**src/rtl/ramen_timer_ctrl.sv**
```systemverilog
// Ramen countdown timer: IDLE/RUN/PAUSE/DONE control, BCD mm:ss countdown and 4-digit scan mux.
// Define RAMEN_TIMER_BLINK_EN to blank the display during the second half of each second in PAUSE/DONE.
module ramen_timer_ctrl #(
    parameter int TICK_DIV    = 50_000_000,
    parameter int SCAN_DIV    = 50_000,
    parameter int DEFAULT_MIN = 3
) (
    input  logic        clk,
    input  logic        rst,
    input  logic        btn_start,
    input  logic        btn_up,
    input  logic        btn_clear,
    output logic        sec_tick,
    output logic [15:0] time_bcd,
    output logic [3:0]  seg_sel,
    output logic [3:0]  seg_digit,
    output logic [1:0]  state,
    output logic        alarm
);
    localparam int TICK_W = (TICK_DIV > 1) ? $clog2(TICK_DIV) : 1;
    localparam int SCAN_W = (SCAN_DIV > 1) ? $clog2(SCAN_DIV) : 1;
    localparam logic [TICK_W-1:0] TICK_LAST = TICK_W'(TICK_DIV - 1);
    localparam logic [SCAN_W-1:0] SCAN_LAST = SCAN_W'(SCAN_DIV - 1);
    localparam logic [15:0]       PRESET    = {4'(DEFAULT_MIN / 10), 4'(DEFAULT_MIN % 10), 8'h00};

    typedef enum logic [1:0] {
        S_IDLE  = 2'b00,
        S_RUN   = 2'b01,
        S_PAUSE = 2'b10,
        S_DONE  = 2'b11
    } state_t;

    state_t              state_q, state_d;
    logic [15:0]         time_q, time_d;
    logic [TICK_W-1:0]   presc_q, presc_d, presc_inc;
    logic                tick_q, tick_d;
    logic                presc_wrap;
    logic [SCAN_W-1:0]   scan_q;
    logic [1:0]          sidx_q;
    logic [15:0]         time_dec;
    logic [3:0]          sel_onehot;

    // One-second BCD decrement with borrow; only applied to a nonzero time.
    function automatic logic [15:0] bcd_dec(input logic [15:0] t);
        logic [3:0] m1, m0, s1, s0;
        {m1, m0, s1, s0} = t;
        if (s0 != 4'd0) begin
            s0 = s0 - 4'd1;
        end else begin
            s0 = 4'd9;
            if (s1 != 4'd0) begin
                s1 = s1 - 4'd1;
            end else begin
                s1 = 4'd5;
                if (m0 != 4'd0) begin
                    m0 = m0 - 4'd1;
                end else begin
                    m0 = 4'd9;
                    m1 = m1 - 4'd1;
                end
            end
        end
        return {m1, m0, s1, s0};
    endfunction

    // Add one minute, minute field saturating at 99.
    function automatic logic [15:0] bcd_add_min(input logic [15:0] t);
        logic [3:0] m1, m0;
        {m1, m0} = t[15:8];
        if ({m1, m0} == 8'h99) begin
            return t;
        end
        if (m0 == 4'd9) begin
            m0 = 4'd0;
            m1 = m1 + 4'd1;
        end else begin
            m0 = m0 + 4'd1;
        end
        return {m1, m0, t[7:0]};
    endfunction

    assign presc_wrap = (presc_q == TICK_LAST);
    assign presc_inc  = presc_wrap ? '0 : presc_q + TICK_W'(1);
    assign time_dec   = bcd_dec(time_q);

    always_ff @(posedge clk or posedge rst) begin
        if (rst) begin
            state_q <= S_IDLE;
            time_q  <= PRESET;
            presc_q <= '0;
            tick_q  <= 1'b0;
        end else begin
            state_q <= state_d;
            time_q  <= time_d;
            presc_q <= presc_d;
            tick_q  <= tick_d;
        end
    end

    always_comb begin
        state_d = state_q;
        time_d  = time_q;
        presc_d = presc_q;
        tick_d  = 1'b0;
        if (btn_clear) begin
            state_d = S_IDLE;
            time_d  = PRESET;
            presc_d = '0;
        end else begin
            case (state_q)
                S_IDLE: begin
                    if (btn_start) begin
                        if (time_q != 16'h0000) begin
                            state_d = S_RUN;
                            presc_d = '0;
                        end
                    end else if (btn_up) begin
                        time_d = bcd_add_min(time_q);
                    end
                end
                S_RUN: begin
                    presc_d = presc_inc;
                    if (btn_start) begin
                        state_d = S_PAUSE;
                    end
                    // A tick in the pausing cycle still counts; expiry overrides the pause.
                    if (presc_wrap) begin
                        tick_d = 1'b1;
                        time_d = time_dec;
                        if (time_dec == 16'h0000) begin
                            state_d = S_DONE;
                        end
                    end
                end
                S_PAUSE: begin
                    if (btn_start) begin
                        state_d = S_RUN;
                    end
                end
                S_DONE: begin
                    presc_d = presc_inc;
                    if (btn_start) begin
                        state_d = S_IDLE;
                        time_d  = PRESET;
                    end
                end
                default: state_d = S_IDLE;
            endcase
        end
    end

    always_ff @(posedge clk or posedge rst) begin
        if (rst) begin
            scan_q <= '0;
            sidx_q <= 2'd0;
        end else if (scan_q == SCAN_LAST) begin
            scan_q <= '0;
            sidx_q <= sidx_q + 2'd1;
        end else begin
            scan_q <= scan_q + SCAN_W'(1);
        end
    end

    always_comb begin
        sel_onehot = 4'b0001 << sidx_q;
        alarm      = (state_q == S_DONE);
`ifdef RAMEN_TIMER_BLINK_EN
        if ((state_q == S_PAUSE || state_q == S_DONE) && presc_q >= TICK_W'(TICK_DIV / 2)) begin
            seg_sel = 4'b0000;
        end else begin
            seg_sel = sel_onehot;
        end
`else
        seg_sel = sel_onehot;
`endif
        case (sidx_q)
            2'd0:    seg_digit = time_q[3:0];
            2'd1:    seg_digit = time_q[7:4];
            2'd2:    seg_digit = time_q[11:8];
            default: seg_digit = time_q[15:12];
        endcase
    end

    assign sec_tick = tick_q;
    assign time_bcd = time_q;
    assign state    = state_q;

endmodule

```
**config.mk**
```make
export PLATFORM = asap7
export DESIGN_NAME = ramen_timer_ctrl
export DESIGN_NICKNAME = d
export VERILOG_FILES = /design/src/rtl/ramen_timer_ctrl.sv
export SDC_FILE = /design/constraint.sdc
export NUM_CORES = 1
export LEC_CHECK = 0
export BUFFER_PORTS_ARGS = -buffer_cell BUFx3_ASAP7_75t_R
export CORE_MARGIN = 1
export CORE_UTILIZATION = 40
export CORNER = BC
export CTS_CLUSTER_SIZE = 10
export DETAILED_ROUTE_END_ITERATION = 7
export SLEW_MARGIN = 10
export SYNTH_ARGS = -nofsm -noshare
export SYNTH_HDL_FRONTEND = slang
export SYNTH_SLANG_ARGS = --single-unit
export TNS_END_PERCENT = 5
```
**constraint.sdc**
```tcl
# times in ps, capacitances in fF
create_clock -name clk -period 200 [get_ports clk]
set_input_delay 20 -clock clk [delete_from_list [all_inputs] [get_ports clk]]
set_output_delay 20 -clock clk [all_outputs]
set_load 2 [all_outputs]
```
=== After elaboration in Yosys (flattened, before gate mapping) ===
Cells that the tools add are included.

* Memories kept: 0
* Logic and storage cells: 95
* Input bits: 5
* Latch bits: 0
* Bits in read-only memories: 0
* Bits in registers: 63
* RAM bits: 0
* Output and inout port bits: 28

* Bitwise operators: 0
* Shift-type cells: 1
* Order comparisons: 0
* Reductions and logical operators: 15
* Muxes and demuxes: 42
* Div/mod/pow operators: 0
* Equal/unequal tests: 20
* $mul: 0
* Add/sub/neg operators: 9

{| class="wikitable"
|+ Operators by type and width
! operator !! number
|-
| 16-bit two-way mux || 7
|-
| 26-bit two-way mux || 4
|-
| 26-bit one-hot mux with 2 select lines || 1
|-
| 16-bit one-hot mux with 3 select lines || 1
|-
| 4-bit two-way mux || 11
|-
| 3-bit != test, second input constant || 9
|-
| 26-bit by 1-bit adder with 26-bit output, second input constant || 1
|-
| 26-bit == test, second input constant || 1
|-
| 16-bit by 1-bit adder with 16-bit output, second input constant || 1
|-
| 16-bit == test, second input constant || 1
|-
| 16-bit zero test || 1
|-
| 2-bit two-way mux || 8
|-
| 16-bit nonzero test || 1
|-
| 4-bit nonzero test || 4
|-
| 4-bit by 1-bit subtractor with 4-bit output, second input constant || 4
|-
| 7-bit AND reduction || 2
|-
| 4-bit one-hot mux with 3 select lines || 1
|-
| 4-bit by 1-bit adder with 4-bit output, second input constant || 2
|-
| 8-bit == test, second input constant || 1
|-
| 1-bit two-way mux || 8
|-
| 4-bit != test, second input constant || 2
|-
| 2-bit one-hot mux with 4 select lines || 1
|-
| 2-bit == test, second input constant || 3
|-
| 6-bit AND reduction || 1
|-
| 9 further kinds || 11
|}

=== Depth between registers and ports, before layout ===
Gate-level depths: netlist of run 1.

* Depth after elaboration: 11
* Gate-level depth with buffers: 10
* Depth with buffers taken out: 7

=== Worst setup path before layout of run 1 ===
No wires, ideal clock.

* Kind: flip-flop to flip-flop
* Start: reg time_q[1] (netlist: time_bcd[1])
* End: reg presc_q[7]
* Data required time: 185.2 ps
* Arrival: 214.9 ps
* Clock period less this slack: 229.6 ps
* Setup slack: -29.6 ps
* Library setup time: 14.8 ps
* Cell stages (with the launch flop): 10
* Buffers on the path: 3
* Path through: DFFASRHQNx1 AND4x1 BUFx6f AND3x1 BUFx6f AO21x2 BUFx6f OR3x2 OR2x2 AND3x2

* Cells in the longest elaborated chain, start to end: 3

{| class="wikitable"
|+ RTL lines
! what !! line !! text
|-
| from (decl) || 34 || <nowiki>logic [15:0] time_q, time_d;</nowiki>
|-
| from (signal assigned) || 94 || <nowiki>time_q <= time_d;</nowiki>
|-
| 16-bit nonzero test || 113 || <nowiki>if (time_q != 16'h0000) begin</nowiki>
|-
| 3-bit != test (no source line) || -- ||
|-
| 3-bit AND reduction (no source line) || -- ||
|-
| to (signal assigned) || 95 || <nowiki>presc_q <= presc_d;</nowiki>
|-
| to (decl) || 35 || <nowiki>logic [TICK_W-1:0] presc_q, presc_d, presc_inc;</nowiki>
|}

No other way between the ends.
A chain may end at the register's enable or synchronous reset.

=== Worst setup path in the final report of run 1 ===
* Start: reg time_q[10] (netlist: time_bcd[10])
* End: reg presc_q[14]

The elaborated chain is that of the path after synthesis.

==> metrics, run 1 <==
diodes inserted 0; clock power share 0.284; Unique masters post-synth 44; post-layout util 0.536; post-placement cell count 696; synthesized instance count 424; CP endpoint kind flip-flop; sequential-to-total area share from yosys stat 0.395; Post-layout nets 627; total die area 204 um2; chip height 14.3 um; Pint 816 uW; total grt overflow 0; DR iter-0 viols 111; Flop pwr share 0.267; CTS Sinks 63; row count 45; first-pass GRT wire length 2110 um; Seq. cell area 23.9 um2; CP Data Required Time 233 ps; R2R Path Start time_bcd[10]; commonest non-fill, non-tap cells in the layout BUFx3, DFFASRHQNx1, TIEHIx1, AO21x1, OAI21x1; RSZ-0062 raised after global routing yes; GRT Overall Usage 0.0792; critical-path cell list AND5x1, AND5x2, AO21x2, BUFx3, OR3x2, XOR2x1, AND2x2; Root Driver BUFx4; largest family of logic cells by synthesized area simple AND/OR/NAND/NOR gates; status complete, but fails checks; fin. max-slew vios 0; CP Buf/Inv Count 1; CP Class reg2reg; Rel. slew slack 0.728; Min Hold Slack 1.47 ps; combinational share of power 0.449; final antenna-violating net count 0; area of the mapped netlist 60.4 um2; ys flop type DFFASRHQNx1; CTS Buf Count 9; Tcrit/Tclk final 1.09; xor/xnor cell area share of the yosys netlist 0.0671; crit-path max cell delay 44 ps; maxcap violations 0; Worst-Skew Late Latency 46 ps; DR DRC count 0; skew final 3.42 ps; Avg Inst Size Synth 0.142 um2; Yosys warning count 1; setup ws final -17.3 ps; Synth area leader DFFASRHQNx1; ys async rst share 1.00; initial core utilization 0.406; largest net degree at the start of global routing 26; Yosys top cell area share 0.395; Crit path max-delay family simple AND/OR/NAND/NOR gates; maximum clock frequency 4600 MHz; Fin. Hold Viols 0; worst min path class in2async; vias in the first global route 4444; NetSw 465 uW; CTS H-tree lvls 3; total power 1.28 mW; crit-path max FO 5; Max IR drop VDD 4.86 mV; share of post-route cells with drive strength above 1 0.440; Core ar. 149 um2; FF-to-FF path depth 7; DRT Wirelength 1290 um; Fin Setup TNS -380 ps; WL per Instance 1.80 um; switching part of the total 0.363; Crit-path slowest cell DFFASRHQNx1; Slew @ Worst Pin 86.9 ps; PortBufs 32; CTS tree built; most common cell after layout, fill and taps aside BUFx3; Adder-Cell Fraction of Synth Area 0; Syn-to-layout area delta 32.2%; failing checks setup timing; crit path from time_bcd[10]; post-synthesis simple-gate area fraction 0.266; DP HPWL 1010 um; drt first pass iters 3; Setup violations, final 40; Critical Path Start Type flip-flop; pwr dens 16000 nW/um2; Compound-Gate Fraction of Synth Area 0.200; number of vias per cell 6.52; Vias 4665; WP data arrival 250 ps; Fillers 804; Post-DP Area 76.7 um2; WP depth 7; Multi-input gate area 32.9 um2; fin crit period 217 ps; Die Wd 14.3 um; CTS Buffer Depth 2; fin area 79.9 um2; Leak 51.8 nW; number of synthesized register bits 63; Place WS -17.1 ps; Non-Filler Instances 715; gp weighted congestion 0.555; Ports 33; Worst-path clk slew 16 ps; ranking of synthesized cells by area DFFASRHQNx1, OAI21x1, AO21x1
## power by group through the flow
stage | sequential (mW) | clock (mW) | combinational, mW
after CTS | 0.342 | 0.370 | 0.556
after global routing | 0.344 | 0.383 | 0.597
final | 0.342 | 0.364 | 0.576
after global placement | 0.349 | 0 | 0.548
after floorplan | 0.345 | 0 | 0.394
after detailed placement | 0.350 | 0 | 0.550
## tightest hold or removal path, delay by kind of cell
family	cells	cell delay, ps
buffers and inverters	3	52
## cells in the mapped netlist (all sizes together) (13+ instances only)
cell,instances
INV,33
OR3,25
DFFASRHQN,63
NAND2,26
AND3,28
BUF,30
AND2,18
NOR2,16
OR2,16
AND4,13
AO21,33
XNOR2,13
OAI21,29
## per-layer routing
metal / global-route usage / routed length [um] / vias to the layer above
M1: - / - / 1807
M2: 0.171 / 503 / 2622
M3: 0.171 / 678 / 207
M4: 0.0176 / 79 / 29
M5: 0.0231 / 25 / 0
M6: 0 / 0 / 0
M7: 0 / 0 / -
## flip-flops by register name, indices dropped and copies added, names as in the netlist
register  count
sec_tick      1
sidx_q        2
state         2
time_bcd     16
scan_q       16
presc_q      26
## path summary, 6_finish.rpt
check	endpoint	slack, ps
hold / removal	scan_q[2]	1
setup / recovery	presc_q[14]	-17
setup reg to reg	presc_q[14]	-17
min in group clk	state[0]	5
max in group asynchronous	sec_tick	139
hold reg to reg	scan_q[15]	40
## cell families (layout without fill, tap and decap cells)
family / count (synthesis) / count (layout)
XOR/XNOR: 25 / 25
buffers and inverters: 63 / 202
AO/OA/AOI/OAI: 107 / 107
flip-flops: 63 / 63
other: 1 / 63
AND/OR/NAND/NOR: 165 / 165
## cell type report
type | count | area share
tap | 90 | 0.0329
sequential | 63 | 0.299
inverter | 33 | 0.0194
multi-input combinational | 297 | 0.412
clock buffer | 14 | 0.0212
tie | 63 | 0.0345
timing repair buffer | 155 | 0.181
## repair_timing
item | 4_1_cts | 5_1_grt
gates resized for setup | 9 | 12
cloned | 0 | 0
setup endpoints to repair | 50 | 51
setup buffers | 1 | 2
hold buffers | 2 | 0
pin swaps | 12 | 6
endpoints found under the hold margin | 20 | 0
No activity file was read; power rests on OpenSTA's default activity.
==> run 2, diff against run 1 <==
--- a/config.mk
+++ b/config.mk
@@ -5,6 +5,7 @@
 export SDC_FILE = /design/constraint.sdc
 export NUM_CORES = 1
 export LEC_CHECK = 0
+export ABC_AREA = 1
 export BUFFER_PORTS_ARGS = -buffer_cell BUFx3_ASAP7_75t_R
 export CORE_MARGIN = 1
 export CORE_UTILIZATION = 40
==> metrics, run 2 <==
initial core utilization 0.409; first-pass GRT wire length 2280 um; post-layout util 0.533; crit-path max cell delay 46 ps; final antenna-violating net count 0; sequential-to-total area share from yosys stat 0.342; fin. max-slew vios 0; WP data arrival 260 ps; Syn-to-layout area delta 30.1%; CP Buf/Inv Count 1; Critical Path Start Type flip-flop; DP HPWL 1080 um; maxcap violations 0; ys async rst share 1.00; max reg flops 26; Crit-path slowest cell DFFASRHQNx1; Worst-Skew Late Latency 48 ps; Post-layout nets 774; Place WS -16.0 ps; ranking of synthesized cells by area DFFASRHQNx1, NAND2x1, OAI21x1; Non-Filler Instances 870; Synth area leader DFFASRHQNx1; WL per Instance 1.54 um; DR iter-0 viols 93; Min Hold Slack 2.19 ps; CTS Buf Count 9; Avg Inst Size Synth 0.128 um2; top cells by count, synth NAND2x1, INVx1, DFFASRHQNx1; CP Data Required Time 243 ps; Core ar. 171 um2; Tcrit/Tclk final 1.09; fin crit period 218 ps; number of vias per cell 5.95; worst min path class in2async; CP endpoint kind flip-flop; critical-path cell list NAND2x1, NOR2x2, NAND3x2, NOR2x2, NAND2x2, OAI21x1, AO21x2, BUFx12f, NAND2x1, OAI21x1; diodes inserted 0; ys flop type DFFASRHQNx1; drt first pass iters 4; GRT Overall Usage 0.0755; Slew @ Worst Pin 109 ps; chip height 15.2 um; DRT Wirelength 1340 um; crit-path max FO 22; PortBufs 32; Crit path max-delay family simple AND/OR/NAND/NOR gates; Rel. slew slack 0.660; Max IR drop VDD 5.74 mV; most common cell after layout, fill and taps aside BUFx3; status complete, but fails checks; Root Driver BUFx4; largest net degree at the start of global routing 31; pwr dens 18000 nW/um2; Yosys warning count 1; commonest non-fill, non-tap cells in the layout BUFx3, NAND2x1, INVx1, DFFASRHQNx1, TIEHIx1; share of post-route cells with drive strength above 1 0.367; CTS Buffer Depth 2; synthesized instance count 546; row count 48; total die area 232 um2; total power 1.63 mW; skew final 3.00 ps; Vias 5179; Leak 58.8 nW; gp weighted congestion 0.568; CTS Sinks 63; number of synthesized register bits 63; Yosys top cell area share 0.342; most common cell in the netlist NAND2x1; Most flops, register presc_q; failing checks setup timing; setup ws final -17.5 ps; vias in the first global route 5041; Fin. Hold Viols 0; DR DRC count 0; Unique masters post-synth 37; CTS H-tree lvls 3; Fin Setup TNS -407 ps; area of the mapped netlist 69.9 um2; Post-DP Area 87.4 um2; CP Class reg2reg; Die Wd 15.2 um; RSZ-0062 raised after global routing yes; total grt overflow 0; Worst-path clk slew 19 ps; post-placement cell count 843; Setup violations, final 40; CTS tree built; maximum clock frequency 4600 MHz; fin area 90.9 um2; Ports 33
==> run 2: cell types whose count changed after synthesis, sizes merged, moves of 11 or more <==
cell	change
NAND2	+81
OAI21	+11
NOR2	+42
OR3	-22
OR2	-14
XNOR2	-11
OA211	-12
XOR2	+15
BUF	-15
INV	+53
==> run 2: worst paths after layout <==
path                             start    endpoint  slack (ps)  cells after the start
max in group asynchronous          rst  presc_q[8]         137                      4
hold / removal                     rst   scan_q[8]           2                      3
hold reg to reg             scan_q[13]  scan_q[13]          48                      2
min in group clk             btn_clear    state[0]           4                      4
setup / recovery           time_bcd[8]  presc_q[2]         -18                     10
setup reg to reg           time_bcd[8]  presc_q[2]         -18                     10
==> run 2: cell families after synthesis <==
kind of cell,after synthesis,share of synthesized area
simple gates,248,0.341
compound gates,104,0.163
buf+inv,101,0.0866
flops,63,0.342
xor+xnor,29,0.0665
other cells,1,0.000626
==> run 2: final cells by class <==
| type | count | area [um2] |
|---|---|---|
| fillers | 919 | 79.8 |
| repair buffers | 164 | 15.2 |
| clock inverters | 6 | 0.554 |
| well taps | 96 | 2.80 |
| tie cells | 63 | 2.76 |
| clock buffers | 10 | 0.991 |
| multi-input cells | 382 | 40.6 |
| inverters | 86 | 4.17 |
| flip-flops and latches | 63 | 23.9 |
==> run 2: power by group <==
group,switching [mW],total [mW],internal [mW],leakage [nW]
sequential,0.0287,0.366,0.337,6.47
clock,0.206,0.340,0.134,1.15
combinational,0.501,0.929,0.427,51.2
total,0.736,1.63,0.899,58.8
==> run 2: worst min-delay path, delay by kind of cell <==
family / cells / cell delay (ps)
buffers and inverters: 3 / 58
==> run 2: metal layers <==
| layer | global-route usage | routed length (um) | vias up | share of wire |
|---|---|---|---|---|
| M7 | 0 | 0 | - | 0 |
| M6 | 0 | 0 | 0 | 0 |
| M5 | 0.0184 | 25 | 0 | 0.019 |
| M4 | 0.0225 | 90 | 28 | 0.067 |
| M3 | 0.157 | 681 | 174 | 0.51 |
| M2 | 0.169 | 544 | 2863 | 0.41 |
| M1 | - | - | 2114 | - |
==> run 2: what timing repair did <==
item | in CTS | in global routing
pin swaps | 14 | 15
gates cloned | 1 | 0
endpoints found under the hold margin | 28 | 0
endpoints found under the setup margin | 47 | 52
setup buffers | 7 | 0
gates resized for setup | 23 | 6
hold buffers | 3 | 0
==> run 3, diff against run 2 <==
--- a/config.mk
+++ b/config.mk
@@ -12,6 +12,7 @@
 export CORNER = BC
 export CTS_CLUSTER_SIZE = 10
 export DETAILED_ROUTE_END_ITERATION = 7
+export PLACE_DENSITY = 0.7
 export SLEW_MARGIN = 10
 export SYNTH_ARGS = -nofsm -noshare
 export SYNTH_HDL_FRONTEND = slang
==> constraint.sdc (replaced) <==
# times in ps, capacitances in fF
create_clock -name clk -period 260 [get_ports clk]
set_input_delay 26 -clock clk [delete_from_list [all_inputs] [get_ports clk]]
set_output_delay 26 -clock clk [all_outputs]
set_load 2 [all_outputs]
==> metrics, run 3 (synthesis results as in run 2) <==
status finished clean; Slew @ Worst Pin 112 ps; share of post-route cells with drive strength above 1 0.231; fin crit period 253 ps; Most flops, register presc_q; total die area 232 um2; Critical Path Start Type flip-flop; combinational share of power 0.493; DRT Wirelength 1270 um; worst min path class in2reg; chip height 15.2 um; Max IR drop VDD 5.06 mV; Leak 44.2 nW; WP data arrival 295 ps; DR DRC count 0; Flop pwr share 0.262; RSZ-0062 raised after global routing no; final antenna-violating net count 0; Die Wd 15.2 um; first-pass GRT wire length 2110 um; vias in the first global route 4626; drt first pass iters 3; Setup violations, final 0; skew final 3.60 ps; CP Class reg2reg; clock power share 0.246; commonest non-fill, non-tap cells in the layout NAND2x1, INVx1, DFFASRHQNx1, TIEHIx1, NOR2x1; fin. max-slew vios 0; initial core utilization 0.409; most used routing layer M2; total grt overflow 0; CP endpoint kind flip-flop; Tcrit/Tclk final 0.972; max reg flops 26; diodes inserted 0; Post-layout nets 662; Syn-to-layout area delta 14.2%; PortBufs 32; Reg2Reg Setup Slack 7 ps; switching part of the total 0.471; row count 48; Core ar. 171 um2; DR iter-0 viols 101; Worst-Skew Late Latency 48 ps; gp weighted congestion 0.572; CTS Buffer Depth 2; largest net degree at the start of global routing 33; Vias 4862; CTS Sinks 63; maximum clock frequency 3960 MHz; maxcap violations 0; Rel. slew slack 0.649; most common cell after layout, fill and taps aside NAND2x1; GR Util M2 0.158; CTS tree built; Root Driver BUFx4; M3 Use GR 0.144; DP HPWL 970 um; CP Data Required Time 302 ps; Pint 598 uW; Ports 33; post-layout util 0.467; Fin. Hold Viols 0; GRT Overall Usage 0.0700; CTS Buf Count 9; CTS H-tree lvls 3; Fin Setup TNS 0 ps; NetSw 534 uW; Worst-path clk slew 18 ps; number of vias per cell 6.41; crit-path max FO 22; pwr dens 14200 nW/um2; WL per Instance 1.67 um; M4 GRT Util 0.0173
run 3: changes by cell type in the layout (fill, tap and decap cells not counted), sizes merged:
cell  delta
BUF    -111
NOR2     -1
run 3: power by group through the flow:
stage / clock (mW) / combinational, mW / sequential (mW)
final: 0.278 / 0.558 / 0.296
after CTS: 0.283 / 0.559 / 0.296
after floorplan: 0 / 0.477 / 0.300
after global routing: 0.295 / 0.581 / 0.298
after global placement: 0 / 0.550 / 0.302
after detailed placement: 0 / 0.555 / 0.303
run 3: metrics by stage:
stage / worst slack (ps) / instance area [um2] / hold slack [ps] / std cells / power, mW
2_1_floorplan: 9.03 / 72.6 / 27.1 / 608 / 0.776
3_3_place_gp: 14.2 / 77.8 / 36.7 / 738 / 0.852
3_5_place_dp: 10.1 / 77.8 / 37.8 / 738 / 0.859
4_1_cts: 6.73 / 79.6 / 3.85 / 756 / 1.14
5_1_grt: 1.09 / 79.8 / 3.79 / 758 / 1.17
6_report: 7.37 / 79.8 / 5.78 / 758 / 1.13
run 3: final cells by class:
cell class | instances | area (um2)
well taps | 96 | 2.80
tie cells | 63 | 2.76
clock inverters | 6 | 0.510
repair buffers | 53 | 4.78
fillers | 878 | 90.9
flip-flops and latches | 63 | 23.9
multi-input cells | 381 | 39.9
inverters | 86 | 4.01
clock buffers | 10 | 1.15
run 3: routing by layer:
metal	vias up	part of all wire	routed length, um
M2	2724	0.40	503
M7	-	0	0
M5	0	0.023	29
M4	30	0.073	92
M1	1890	-	-
M6	0	0	0
M3	218	0.51	642
run 3: final timing paths:
check,from,to,cells past startpoint
max,time_bcd[1],presc_q[0],10
max reg2reg,time_bcd[1],presc_q[0],10
max in group asynchronous,rst,presc_q[14],4
min reg2reg,scan_q[0],scan_q[0],0
min,btn_start,state[1],4
min in group asynchronous,rst,scan_q[11],3
run 3: timing repair:
item / 4_1_cts / 5_1_grt
setup buffers: 0 / 2
hold buffers: 2 / 0
hold endpoints to repair: 14 / 0
endpoints found under the setup margin: 0 / 14
resized for setup: 0 / 0
run 3: critical path: stages (launching register included):
cell,delay (ps)
DFFASRHQNx1,51
NAND2x2,20
NOR3x2,23
NAND3x2,23
NOR2x2,14
NAND2x2,15
OAI21x1,12
AO21x2,24
BUFx6f,20
NAND2x1,19
OAI21x1,10
